==> config.mk <==
export PLATFORM = ihp-sg13g2
export DESIGN_NAME = ser
export DESIGN_NICKNAME = d
export VERILOG_FILES = /design/src/rtl/ser.sv
export SDC_FILE = /design/constraint.sdc
export NUM_CORES = 1
export LEC_CHECK = 0
export BUFFER_PORTS_ARGS = -buffer_cell sg13g2_buf_4
export CORE_MARGIN = 35
export CORE_UTILIZATION = 61
export CTS_BUF_LIST = sg13g2_buf_2
export DETAILED_ROUTE_END_ITERATION = 8
export PLACE_DENSITY = 0.88
export SLEW_MARGIN = 0
export SYNTH_ARGS = -nofsm -noshare
export SYNTH_HDL_FRONTEND = slang
export SYNTH_SLANG_ARGS = --single-unit
==> constraint.sdc <==
create_clock -name clk -period 1.6 [get_ports clk]
set_clock_uncertainty 0.2 [all_clocks]
set_input_delay 0.16 -clock clk [delete_from_list [all_inputs] [get_ports clk]]
set_output_delay 0.16 -clock clk [all_outputs]
set_load 0.005 [all_outputs]
==> src/rtl/ser.sv <==
// 8N1 serial byte transceiver: independent receive and transmit FSMs sharing one clock.
// Receive input is double-synchronised; all outputs are registered.
module ser #(
    parameter int CLKS_PER_BIT = 434
) (
    input  logic       clk,
    input  logic       rst_n,
    input  logic       rxd,
    output logic       txd,
    input  logic       start_xmt,
    input  logic [7:0] tx_data,
    output logic [7:0] char_in,
    output logic       rcv_done,
    output logic       xmt_done,
    output logic       frame_err,
    output logic       tx_busy
);

    localparam logic [15:0] BIT_LAST  = 16'(CLKS_PER_BIT - 1);
    localparam logic [15:0] HALF_LAST = 16'(CLKS_PER_BIT / 2 - 1);

    typedef enum logic [1:0] {RX_IDLE, RX_START, RX_DATA, RX_STOP} rx_state_t;
    typedef enum logic [2:0] {TX_IDLE, TX_START, TX_DATA, TX_STOP, TX_DONE} tx_state_t;

    logic        rx_meta_q, rxs_q;
    rx_state_t   rx_state_q, rx_state_d;
    logic [15:0] rx_cnt_q, rx_cnt_d;
    logic [2:0]  rx_bit_q, rx_bit_d;
    logic [7:0]  rx_shift_q, rx_shift_d;
    logic        rx_brk_q, rx_brk_d;
    logic [7:0]  char_in_q, char_in_d;
    logic        rcv_done_q, rcv_done_d;
    logic        frame_err_q, frame_err_d;

    tx_state_t   tx_state_q, tx_state_d;
    logic [15:0] tx_cnt_q, tx_cnt_d;
    logic [2:0]  tx_bit_q, tx_bit_d;
    logic [7:0]  tx_shift_q, tx_shift_d;
    logic        txd_q, txd_d;
    logic        xmt_done_q, xmt_done_d;
    logic        tx_busy_q, tx_busy_d;

    always_ff @(posedge clk or negedge rst_n) begin
        if (!rst_n) begin
            rx_meta_q   <= 1'b1;
            rxs_q       <= 1'b1;
            rx_state_q  <= RX_IDLE;
            rx_cnt_q    <= '0;
            rx_bit_q    <= '0;
            rx_shift_q  <= '0;
            rx_brk_q    <= 1'b0;
            char_in_q   <= '0;
            rcv_done_q  <= 1'b0;
            frame_err_q <= 1'b0;
        end else begin
            rx_meta_q   <= rxd;
            rxs_q       <= rx_meta_q;
            rx_state_q  <= rx_state_d;
            rx_cnt_q    <= rx_cnt_d;
            rx_bit_q    <= rx_bit_d;
            rx_shift_q  <= rx_shift_d;
            rx_brk_q    <= rx_brk_d;
            char_in_q   <= char_in_d;
            rcv_done_q  <= rcv_done_d;
            frame_err_q <= frame_err_d;
        end
    end

    always_comb begin
        rx_state_d  = rx_state_q;
        rx_cnt_d    = rx_cnt_q;
        rx_bit_d    = rx_bit_q;
        rx_shift_d  = rx_shift_q;
        rx_brk_d    = rx_brk_q;
        char_in_d   = char_in_q;
        rcv_done_d  = 1'b0;
        frame_err_d = 1'b0;
        case (rx_state_q)
            RX_IDLE: begin
                if (!rxs_q) begin
                    rx_cnt_d   = '0;
                    rx_state_d = RX_START;
                end
            end
            RX_START: begin
                if (rx_cnt_q == HALF_LAST) begin
                    rx_cnt_d   = '0;
                    rx_bit_d   = '0;
                    rx_state_d = rxs_q ? RX_IDLE : RX_DATA;
                end else begin
                    rx_cnt_d = rx_cnt_q + 16'd1;
                end
            end
            RX_DATA: begin
                if (rx_cnt_q == BIT_LAST) begin
                    rx_cnt_d   = '0;
                    rx_shift_d = {rxs_q, rx_shift_q[7:1]};
                    rx_bit_d   = rx_bit_q + 3'd1;
                    if (rx_bit_q == 3'd7) rx_state_d = RX_STOP;
                end else begin
                    rx_cnt_d = rx_cnt_q + 16'd1;
                end
            end
            RX_STOP: begin
                // After a framing error, park here until the line goes idle so a break cannot restart reception.
                if (rx_brk_q) begin
                    if (rxs_q) begin
                        rx_brk_d   = 1'b0;
                        rx_state_d = RX_IDLE;
                    end
                end else if (rx_cnt_q == BIT_LAST) begin
                    rx_cnt_d = '0;
                    if (rxs_q) begin
                        char_in_d  = rx_shift_q;
                        rcv_done_d = 1'b1;
                        rx_state_d = RX_IDLE;
                    end else begin
                        frame_err_d = 1'b1;
                        rx_brk_d    = 1'b1;
                    end
                end else begin
                    rx_cnt_d = rx_cnt_q + 16'd1;
                end
            end
            default: rx_state_d = RX_IDLE;
        endcase
    end

    always_ff @(posedge clk or negedge rst_n) begin
        if (!rst_n) begin
            tx_state_q <= TX_IDLE;
            tx_cnt_q   <= '0;
            tx_bit_q   <= '0;
            tx_shift_q <= '0;
            txd_q      <= 1'b1;
            xmt_done_q <= 1'b0;
            tx_busy_q  <= 1'b0;
        end else begin
            tx_state_q <= tx_state_d;
            tx_cnt_q   <= tx_cnt_d;
            tx_bit_q   <= tx_bit_d;
            tx_shift_q <= tx_shift_d;
            txd_q      <= txd_d;
            xmt_done_q <= xmt_done_d;
            tx_busy_q  <= tx_busy_d;
        end
    end

    // Line outputs are registered from the current state, so txd lags the state by one cycle.
    always_comb begin
        tx_state_d = tx_state_q;
        tx_cnt_d   = tx_cnt_q;
        tx_bit_d   = tx_bit_q;
        tx_shift_d = tx_shift_q;
        txd_d      = 1'b1;
        xmt_done_d = (tx_state_q == TX_DONE);
        tx_busy_d  = (tx_state_q != TX_IDLE);
        case (tx_state_q)
            TX_IDLE: begin
                if (start_xmt) begin
                    tx_shift_d = tx_data;
                    tx_cnt_d   = '0;
                    tx_bit_d   = '0;
                    tx_state_d = TX_START;
                end
            end
            TX_START: begin
                txd_d = 1'b0;
                if (tx_cnt_q == BIT_LAST) begin
                    tx_cnt_d   = '0;
                    tx_state_d = TX_DATA;
                end else begin
                    tx_cnt_d = tx_cnt_q + 16'd1;
                end
            end
            TX_DATA: begin
                txd_d = tx_shift_q[0];
                if (tx_cnt_q == BIT_LAST) begin
                    tx_cnt_d   = '0;
                    tx_shift_d = {1'b0, tx_shift_q[7:1]};
                    tx_bit_d   = tx_bit_q + 3'd1;
                    if (tx_bit_q == 3'd7) tx_state_d = TX_STOP;
                end else begin
                    tx_cnt_d = tx_cnt_q + 16'd1;
                end
            end
            TX_STOP: begin
                if (tx_cnt_q == BIT_LAST) begin
                    tx_cnt_d   = '0;
                    tx_state_d = TX_DONE;
                end else begin
                    tx_cnt_d = tx_cnt_q + 16'd1;
                end
            end
            TX_DONE: begin
                if (!start_xmt) tx_state_d = TX_IDLE;
            end
            default: tx_state_d = TX_IDLE;
        endcase
    end

    assign txd       = txd_q;
    assign char_in   = char_in_q;
    assign rcv_done  = rcv_done_q;
    assign xmt_done  = xmt_done_q;
    assign frame_err = frame_err_q;
    assign tx_busy   = tx_busy_q;

endmodule

==> Word level (Yosys, flattened, before mapping) <==
Index checks and enable logic that the tools add are counted.
{ "totals": {"output_inout_bits": 13, "in_bits": 12, "elab_cells": 104, "reg_bits": 75} }
{ "classes": {"bitwise_logic": 1, "n_reduce_logical": 15, "addsub": 4, "eq_ne": 24, "mux": 43} }
{ "op_table": {"columns": ["op", "count"], "rows": [
  ["2-to-1 mux 16 bit", 6],
  ["one-hot mux 16 bit (4 select lines)", 1],
  ["adder 16 x 1 -> 16 bit (second input constant)", 2],
  ["== test 16 x 9 -> 1 bit (second input constant)", 2],
  ["one-hot mux 16 bit (2 select lines)", 1],
  ["2-to-1 mux 3 bit", 10],
  ["inequality test 2 bit (second input constant)", 11],
  ["== test 16 x 8 -> 1 bit (second input constant)", 1],
  ["2-to-1 mux 2 bit", 8],
  ["2-to-1 mux 8 bit", 2],
  ["one-hot mux 8 bit (2 select lines)", 1],
  ["one-hot mux 3 bit (5 select lines)", 1],
  ["one-hot mux 3 bit (2 select lines)", 2],
  ["== test 3 bit (second input constant)", 3],
  ["2-to-1 mux 1 bit", 9],
  ["one-hot mux 2 bit (4 select lines)", 1],
  ["adder 3 x 1 -> 3 bit (second input constant)", 2],
  ["== test 3 x 2 -> 1 bit (second input constant)", 2],
  ["AND reduction 2 bit", 3],
  ["AND reduction 3 bit", 2],
  ["AND reduction 6 bit", 1],
  ["nonzero test 2 bit", 3],
  ["AND reduction 5 bit", 1],
  ["== test 2 bit (second input constant)", 2],
  ["10 further kinds", 10]
]} }

==> Logic depth before layout (Yosys ltp) <==
Gate-level depths: netlist of run 1.
{ "depth": {"word_depth": 4, "mapped_depth": 7, "mapped_depth_nobuf": 5} }

==> Worst setup path before layout of run 1 <==
OpenSTA, ideal clock, no wires.
{ "synth_path": {"path_kind": "flip-flop to flip-flop", "start": "register tx_cnt_q[1]", "end": "register tx_shift_q[0]", "required_ps": 1262, "path_slack_ps": 233, "path_stages_with_launch": 6, "arrival_time_ps": 1029, "cell_sequence": "dfrbpq_1 > nor4_2 > nand4_1 > nor4_2 > nor2_2 > a221oi_1"} }
{ "synth_via": {"elab_chain_cells": 3} }
{ "synth_lines": {"columns": ["item", "line", "source"], "rows": [
  ["start, declared", "36", "logic [15:0] tx_cnt_q, tx_cnt_d;"],
  ["start signal, assigned", "140", "tx_cnt_q <= tx_cnt_d;"],
  ["== test 16 x 9 -> 1 bit", "178", "if (tx_cnt_q == BIT_LAST) begin"],
  ["inequality test 2 bit (no source line)", null, null],
  ["AND reduction 3 bit (no source line)", null, null],
  ["end signal, assigned", "142", "tx_shift_q <= tx_shift_d;"],
  ["end, declared", "38", "logic [7:0] tx_shift_q, tx_shift_d;"]
]} }
No other way between the ends.
A chain may end at the register's enable or synchronous reset.

==> Worst setup path in the final report of run 1 <==
{ "layout_path": {"start": "register tx_cnt_q[4]", "end": "register tx_shift_q[5]"} }
The elaborated chain is that of the path after synthesis.

==> results.tsv, run 1 <==
stage	metric	value	unit
outcome	outcome	finished, violations left	
outcome	violations	max-fanout violations	
worst_setup_path	rr_startpoint	tx_cnt_q[4]	
die	core-area	10730	um^2
synthesis	yosysTopAreaCellShare	0.5431	
sta	hold_ws	23.15	ps
synthesis	avgSynthCellArea	17.48	um^2
power	powerDensity	496.0	nW/um^2
power	p_int	3.125	mW
sta	max_slew_margin	0.8759	
sta	layout_setup_ws	37.90	ps
cts	clkSinkCount	75	
detailed_routing	drc_errors	0	
worst_setup_path	path_cells	nand3_1 > or4_1 > nor4_2 > nor2_2 > buf_2 > a221oi_1	
final_layout	drive_gt1_frac	0.1099	
die	io_pins	25	
synthesis	synth_compound_area_frac	0.1051	
synthesis	yosysSeqAreaShare	0.5431	
grt	track_usage	0.04959	
worst_setup_path	r2r_cells	6	
sta	fanout_violations	1	
worst_hold_path	whs_path_depth	0	
sta	hold_violations	0	
synthesis	ys_warn_count	1	
grt	grt_overflow	0	
die	die_x	175.3	um
synthesis	synth-simple-area-share	0.2322	
detailed_routing	detail_route.wl_per_cell	23.77	um
detailed_routing	drtPass1Iterations	4	
detailed_routing	drtIter0Drc	165	
detailed_routing	route.metal3.wl	4750	um
cts	htreeDepth	4	
sta	timing.setup.tns	0	ps
worst_setup_path	r2r_end	tx_shift_q[5]	
sta	fin_crit_sh	0.9763	
worst_setup_path	critical_path_class	register to register	
cts	cts_tree	done	
worst_setup_path	worstPathMaxFanout	8	
placement	portBuffers	24	
power	p_leak	236.7	nW
job	max-cap-violations	0	
cts	cts_buffer_depth	2	
final_layout	diodes	0	
synthesis	synth-seq-cells	75	
placement	pre_cts_ws	33.85	ps
worst_setup_path	startpoint_type	register	
worst_setup_path	worst_setup_path_end_kind	register	
die	die_y	175.3	um
synthesis	synth_mux_area_frac	0.05122	
power	p_seq_frac	0.748	
placement	place_hpwl	8494	um
die	dieArea	30740	um^2
synthesis	syn-num-nets	399	
worst_setup_path	r2r_setup_slack	40	ps
sta	fmax	0.6402	GHz
worst_setup_path	cpPeakStageDelay	240	ps
worst_setup_path	arrival	1530	ps
power	swShare	0.1810	
worst_hold_path	hold_class	register to register	
detailed_routing	wirelength	11240	um
cts	clk_latency	330	ps
synthesis	synth_xor_area_frac	0.03004	
detailed_routing	viasPerCell	6.474	
grt	grt_pass1_vias	2965	
power	clockPowerShare	0.162	
final_layout	syn2layout_area_growth	13.70	%
placement	gp_congestion	0.4778	
cts	cts_made_buffers	17	
detailed_routing	wl_metal4	391	um
sta	finalMaxSlewViolations	0	
sta	setup_violations	0	
die	start_util	0.6306	
power	peakVddDrop	4.126	mV
worst_setup_path	worst-path-stages	6	
power	p_comb_frac	0.090	
sta	rsz0062_at_grt	yes	
synthesis	syn_area	6766	um^2
die	rows	27	
synthesis	yosysUniqueCellTypes	32	
worst_hold_path	min_from	rx_meta_q	
final_layout	nets	482	
sta	fin_crit	1562	ps
die	taps	0	
detailed_routing	vias	3062	
worst_setup_path	worstPathRequired	1570	ps
cts	clk_pin_slew	60	ps
synthesis	yosysTopAreaCell	dfrbpq_1	
synthesis	yosysMostFrequentCell	dfrbpq_1	
sta	worst_slew_pin_slew	311.2	ps
grt	grt_max_degree	17	
power	p_switching	690.6	uW
detailed_routing	wl_metal2	6099	um
synthesis	synth_common_cells	dfrbpq_1, nor2_1, o21ai_1	
grt	grt_pass1_wl	18180	um
cts	cts_root_buf	buf_2	
detailed_routing	ant_nets	0	
synthesis	synthTopCellsByArea	dfrbpq_1, mux2_1, nor2_1, o21ai_1, nand4_1	
worst_setup_path	cp_slowest_cell	or4_1	
synthesis	synth_top_flop_cell	dfrbpq_1	
worst_hold_path	min_to	rxs_q	
synthesis	synthCells	387	
grt	antenna_found_initial	0	
worst_setup_path	crit_buf_inv	1	
synthesis	synth_comb_area_leader	simple AND/OR/NAND/NOR gates	
worst_setup_path	critPathTopFamily	simple AND/OR/NAND/NOR gates	
metrics by stage:
stage | util | std cells | cell area [um^2] | power [mW]
2_1_floorplan | - | 387 | 6766 | 3.092
3_3_place_gp | 0.6815 | 439 | 7312 | 3.194
3_5_place_dp | 0.6815 | 439 | 7312 | 3.218
4_1_cts | 0.7152 | 472 | 7673 | 3.826
5_1_grt | 0.7171 | 473 | 7693 | 3.954
6_report | 0.7171 | 473 | 7693 | 3.815
power groups by stage:
stage / Sequential [mW] / Clock, mW / Combinational, mW
final: 2.85 / 0.617 / 0.345
after floorplan: 2.87 / 0 / 0.223
after CTS: 2.85 / 0.633 / 0.340
after detailed placement: 2.89 / 0 / 0.323
after global routing: 2.87 / 0.705 / 0.384
after global placement: 2.89 / 0 / 0.307
worst register-to-register path: stages, from the launching register on:
cell and delay (ps):
dfrbpq_1 230, nand3_1 160, or4_1 240, nor4_2 190, nor2_2 80, buf_2 130
a221oi_1 190
registers in the layout, indices dropped and copies added, names as in the netlist:
register / cells
char_in: 8
frame_err: 1
rcv_done: 1
rx_bit_q: 3
rx_brk_q: 1
rx_cnt_q: 16
rx_meta_q: 1
rx_shift_q: 8
rx_state_q: 2
rxs_q: 1
tx_bit_q: 3
tx_busy: 1
tx_cnt_q: 16
tx_shift_q: 8
tx_state_q: 3
txd: 1
xmt_done: 1
per-layer routing:
metal / global-route usage / share of wire
Metal5: 0 / 0
Metal3: 0.07479 / 0.42
Metal2: 0.1281 / 0.54
Metal4: 0.001133 / 0.035
how the worst max path moves through the flow:
stage                     start             to  slack, ps
finish              tx_cnt_q[4]  tx_shift_q[5]         40
global route        tx_cnt_q[4]  tx_shift_q[5]        -30
CTS                 tx_cnt_q[4]  tx_shift_q[5]         10
detailed placement  tx_cnt_q[4]  tx_shift_q[5]         30
global placement    tx_cnt_q[4]  tx_shift_q[3]        130
floorplan           tx_cnt_q[1]  tx_shift_q[0]        230
kinds of logic (layout without fill, tap and decap cells):
| group | Yosys count | in the layout |
|---|---|---|
| muxes | 19 | 19 |
| and+or+nand+nor | 173 | 173 |
| AOI/OAI and AO/OA | 67 | 67 |
| xor gates and xnor gates | 14 | 14 |
| buffers and inverters | 39 | 125 |
| DFF | 75 | 75 |
placed cells by master (no fill, tap or decap), types with 10 or more instances in the layout:
cell / synthesis / layout
a21oi_1: 14 / 14
a221oi_1: 12 / 12
and2_1: 13 / 13
buf_1: 6 / 39
buf_2: 5 / 19
buf_4: 2 / 24
dfrbpq_1: 75 / 75
dlygate4sd3_1: 0 / 11
inv_1: 26 / 31
mux2_1: 18 / 18
nand2_1: 23 / 23
nand3_1: 18 / 18
nand4_1: 18 / 18
nor2_1: 43 / 43
nor3_1: 16 / 16
o21ai_1: 28 / 28
xnor2_1: 10 / 10
final cells by class:
cell class                      count  area [um^2]
Sequential cell                    75         3674
Fill cell                         468         3035
Multi-Input combinational cell    273         2843
Timing Repair Buffer               77        852.8
Clock buffer                       17        154.2
Inverter                           26        141.5
Clock inverter                      5        27.22
what timing repair did:
item	CTS	global route
setup buffers	0	1
hold endpoints to repair	14	0
endpoints found under the setup margin	0	8
hold buffers	11	0
resized for setup	0	2
Power figures use the tool's default switching activity.
==> inputs of run 2 (changes only) <==
--- a/config.mk
+++ b/config.mk
@@ -7,10 +7,10 @@
 export LEC_CHECK = 0
 export BUFFER_PORTS_ARGS = -buffer_cell sg13g2_buf_4
 export CORE_MARGIN = 35
-export CORE_UTILIZATION = 61
+export CORE_UTILIZATION = 50
 export CTS_BUF_LIST = sg13g2_buf_2
 export DETAILED_ROUTE_END_ITERATION = 8
-export PLACE_DENSITY = 0.88
+export PLACE_DENSITY = 0.75
 export SLEW_MARGIN = 0
 export SYNTH_ARGS = -nofsm -noshare
 export SYNTH_HDL_FRONTEND = slang
==> results.tsv, run 2 (synthesis gave the netlist of run 1 again) <==
stage	metric	value	unit
final_layout	drive_gt1_frac	0.1184	
final_layout	layout_common_cells	dfrbpq_1, nor2_1, buf_1	
detailed_routing	drtIter0Drc	186	
sta	setup_violations	0	
sta	layout_setup_ws	113.2	ps
cts	clkSinkCount	75	
sta	hold_violations	0	
cts	cts_made_buffers	17	
detailed_routing	wl_metal2	6299	um
grt	grt_max_degree	17	
die	die_x	186.3	um
die	taps	0	
sta	finalMaxSlewViolations	0	
final_layout	nets	482	
sta	max_slew_margin	0.8875	
final_layout	syn2layout_area_growth	13.78	%
power	powerDensity	496.1	nW/um^2
placement	post-place-cells	439	
outcome	violations	max-fanout violations	
cts	clk_pin_slew	60	ps
worst_setup_path	r2r_setup_slack	110	ps
outcome	outcome	finished, violations left	
worst_hold_path	hold_class	register to register	
detailed_routing	detail_route.wl_per_cell	23.73	um
die	dieArea	34720	um^2
placement	portBuffers	24	
power	peakVddDrop	4.705	mV
power	p_leak	382.9	nW
placement	place_area	7319	um^2
detailed_routing	wirelength	11220	um
final_layout	layout.cells.non_filler	473	
grt	antenna_found_initial	0	
placement	place_hpwl	8535	um
cts	htreeDepth	4	
detailed_routing	drtPass1Iterations	4	
die	start_util	0.5136	
placement	pre_cts_ws	110.5	ps
worst_setup_path	worst_setup_path_end_kind	register	
job	max-cap-violations	0	
grt	track_usage	0.04480	
detailed_routing	viasPerCell	6.362	
final_layout	post-route-util	0.5844	
die	die_y	186.3	um
die	rows	30	
die	io_pins	25	
grt	grt_overflow	0	
sta	fin_crit_sh	0.9293	
detailed_routing	ant_nets	0	
detailed_routing	vias	3009	
sta	fmax	0.6726	GHz
grt	grt_pass1_wl	18210	um
cts	clk_latency	320	ps
final_layout	diodes	0	
detailed_routing	route.metal3.wl	4623	um
final_layout	reg_top3	rx_cnt_q: 16 flops, tx_cnt_q: 16 flops	
detailed_routing	top_layer	Metal5	
grt	grt_pass1_vias	3006	
placement	gp_congestion	0.4827	
die	core-area	13170	um^2
sta	rsz0062_at_grt	yes	
sta	fin_crit	1487	ps
worst_setup_path	critical_path_class	register to register	
cts	cts_tree	done	
sta	worst_slew_pin_slew	282.0	ps
final_layout	final_common_cell	dfrbpq_1	
worst_setup_path	worstPathMaxFanout	6	
sta	fanout_violations	1	
cts	cts_root_buf	buf_2	
worst_setup_path	arrival	1490	ps
power	power	3.819	mW
detailed_routing	wl_metal4	282	um
detailed_routing	drc_errors	0	
worst_setup_path	worstPathRequired	1600	ps
worst_setup_path	startpoint_type	register	
final_layout	fin_area	7699	um^2
cts	cts_buffer_depth	2	
-- run 2: through the flow --
stage               setup TNS (ps)  hold slack [ps]
floorplan                        0           -16.42
CTS                              0            23.82
finish                           0            19.21
detailed placement               0           -6.939
global route                -1.882            30.86
global placement                 0           -10.68
-- run 2: layer usage --
layer / track usage / vias to the layer above
Metal3: 0.06680 / 67
Metal5: 0 / -
Metal4: 0.0007698 / 2
Metal2: 0.1171 / 1345
Metal1: - / 1595
-- run 2: worst paths after layout --
check,to,cells after the start,startpoint
setup / recovery,tx_cnt_q[13],6,tx_cnt_q[1]
hold / removal,rxs_q,0,rx_meta_q
setup reg to reg,tx_cnt_q[13],6,tx_cnt_q[1]
hold reg to reg,rxs_q,0,rx_meta_q
max in group asynchronous,char_in[7],4,rst_n
min in group asynchronous,tx_bit_q[0],2,rst_n
-- run 2: critical path: stages, from the launching register on --
cell and delay [ps]:
dfrbpq_1 210, buf_1 130, nand3_1 140, or4_1 200
nor2_1 190, nand3_1 150, mux2_1 160
-- run 2: where the power goes --
group	total (mW)	switching [mW]	internal (mW)
Combinational	0.349	0.173	0.175
Clock	0.620	0.404	0.216
Sequential	2.85	0.118	2.73
Total	3.82	0.695	3.12
-- run 2: repair_timing --
action / in CTS / in global routing
setup buffers: 0 / 1
hold buffers: 11 / 0
gates resized for setup: 0 / 2
endpoints found under the setup margin: 0 / 4
endpoints found under the hold margin: 24 / 0
-- run 2: layout make-up --
type | instances | area, um^2
Fill cell | 683 | 5474
Sequential cell | 75 | 3674
Multi-Input combinational cell | 273 | 2843
Timing Repair Buffer | 77 | 858.2
Clock buffer | 17 | 154.2
Inverter | 26 | 141.5
Clock inverter | 5 | 27.22
==> inputs of run 3 (changes only) <==
--- a/config.mk
+++ b/config.mk
@@ -6,6 +6,7 @@
 export NUM_CORES = 1
 export LEC_CHECK = 0
 export BUFFER_PORTS_ARGS = -buffer_cell sg13g2_buf_4
+export CORE_ASPECT_RATIO = 0.9
 export CORE_MARGIN = 35
 export CORE_UTILIZATION = 50
 export CTS_BUF_LIST = sg13g2_buf_2
==> results.tsv, run 3 (synthesis gave the netlist of run 1 again) <==
stage	metric	value	unit
cts	clkSinkCount	75	
final_layout	syn2layout_area_growth	13.73	%
detailed_routing	wirelength	10960	um
cts	cts_buffer_depth	2	
final_layout	reg_top3	rx_cnt_q: 16 flops, tx_cnt_q: 16 flops	
final_layout	diodes	0	
detailed_routing	ant_nets	0	
sta	finalMaxSlewViolations	0	
power	powerDensity	495.1	nW/um^2
final_layout	fin_area	7695	um^2
cts	htreeDepth	4	
cts	cts_made_buffers	17	
worst_setup_path	worstPathRequired	1580	ps
job	max-cap-violations	0	
sta	setup_violations	0	
worst_setup_path	worstPathMaxFanout	8	
detailed_routing	detail_route.wl_per_cell	23.07	um
final_layout	layout.cells.non_filler	475	
placement	post-place-cells	440	
worst_setup_path	cp_slowest_cell	dfrbpq_2	
cts	clk_pin_slew	70	ps
detailed_routing	viasPerCell	6.274	
die	start_util	0.5223	
placement	place_hpwl	8387	um
worst_setup_path	critical_path_class	register to register	
grt	use_metal3	0.07612	
outcome	outcome	finished, violations left	
sta	fmax	0.6659	GHz
grt	grt_pass1_wl	17910	um
sta	fin_crit	1502	ps
cts	cts_tree	done	
sta	layout_setup_ws	98.32	ps
grt	antenna_found_initial	0	
worst_setup_path	arrival	1490	ps
die	core-area	12950	um^2
die	rows	28	
grt	track_usage	0.04332	
cts	clk_latency	330	ps
outcome	violations	max-fanout violations	
final_layout	layout_common_cells	dfrbpq_1, nor2_1, buf_1	
worst_setup_path	startpoint_type	register	
grt	grtUsagemetal2	0.09900	
final_layout	final_common_cell	dfrbpq_1	
die	die_y	180.4	um
grt	grt_pass1_vias	3051	
detailed_routing	drtPass1Iterations	4	
sta	timing.setup.tns	0	ps
detailed_routing	drc_errors	0	
placement	pre_cts_ws	60.35	ps
die	io_pins	25	
power	p_leak	371.2	nW
die	dieArea	34740	um^2
detailed_routing	vias	2980	
sta	hold_ws	3.919	ps
worst_hold_path	hold_class	register to register	
sta	fanout_violations	1	
worst_setup_path	worst_setup_path_end_kind	register	
sta	hold_violations	0	
placement	place_area	7314	um^2
die	die_x	192.6	um
worst_setup_path	path_cells	nand3_1 > or4_1 > nor4_2 > nor2_2 > buf_2 > a221oi_1	
power	peakVddDrop	6.820	mV
final_layout	drive_gt1_frac	0.1158	
grt	grt_busiest_layer	Metal2	
grt	use_metal4	0	
sta	worst_slew_pin_slew	273.7	ps
placement	portBuffers	24	
placement	gp_congestion	0.4918	
sta	rsz0062_at_grt	no	
grt	grt_max_degree	17	
sta	max_slew_margin	0.8909	
detailed_routing	drtIter0Drc	190	
cts	cts_root_buf	buf_2	
sta	fin_crit_sh	0.9386	
final_layout	nFillCells	668	
grt	grt_overflow	0	
die	taps	0	
final_layout	nets	484	
worst_setup_path	cpPeakStageDelay	240	ps
-- run 3: changes by cell type in the layout (fill, tap and decap cells not counted), sizes merged --
cell,change
buf,+2
-- run 3: critical path, delay by kind of cell, from the launching register on --
family / cells / cell delay (ps)
AND/OR/NAND/NOR: 4 / 620
AO/OA/AOI/OAI: 1 / 160
buffers and inverters: 1 / 130
flip-flops: 1 / 240
-- run 3: stage by stage --
step | util | power (mW)
2_1_floorplan | - | 3.092
3_3_place_gp | 0.5646 | 3.202
3_5_place_dp | 0.5646 | 3.217
4_1_cts | 0.5924 | 3.822
5_1_grt | 0.5940 | 3.951
6_report | 0.5940 | 3.810
-- run 3: path summary, 6_finish.rpt --
kind,start,endpoint,slack (ps),cells after the start
min in group asynchronous,rst_n,rx_cnt_q[12],220,2
setup / recovery,tx_cnt_q[0],tx_shift_q[3],100,6
setup reg to reg,tx_cnt_q[0],tx_shift_q[3],100,6
hold reg to reg,rx_meta_q,rxs_q,4,0
hold / removal,rx_meta_q,rxs_q,4,0
max in group asynchronous,rst_n,tx_cnt_q[9],540,4
-- run 3: repair_timing --
item / 4_1_cts / 5_1_grt
gates resized for setup: 0 / 2
hold buffers: 11 / 0
setup buffers: 0 / 2
endpoints found under the hold margin: 27 / 0
setup endpoints to repair: 0 / 8
-- run 3: cell type report --
type	count	area [um^2]	area share
repair buffers	79	863.7	0.1122
inverters	26	141.5	0.01839
flip-flops and latches	75	3676	0.4777
multi-input cells	273	2832	0.3681
clock buffers	17	154.2	0.02004
clock inverters	5	27.22	0.003537
-- run 3: power breakdown --
part	switching (mW)	internal [mW]	total (mW)
combinational	0.171	0.176	0.348
clock	0.393	0.216	0.609
sequential	0.118	2.73	2.85
-- run 3: per-layer routing --
layer | vias to the layer above | wire length [um]
Metal5 | - | 7
Metal4 | 2 | 169
Metal3 | 41 | 5217
Metal2 | 1344 | 5566
Metal1 | 1593 | -
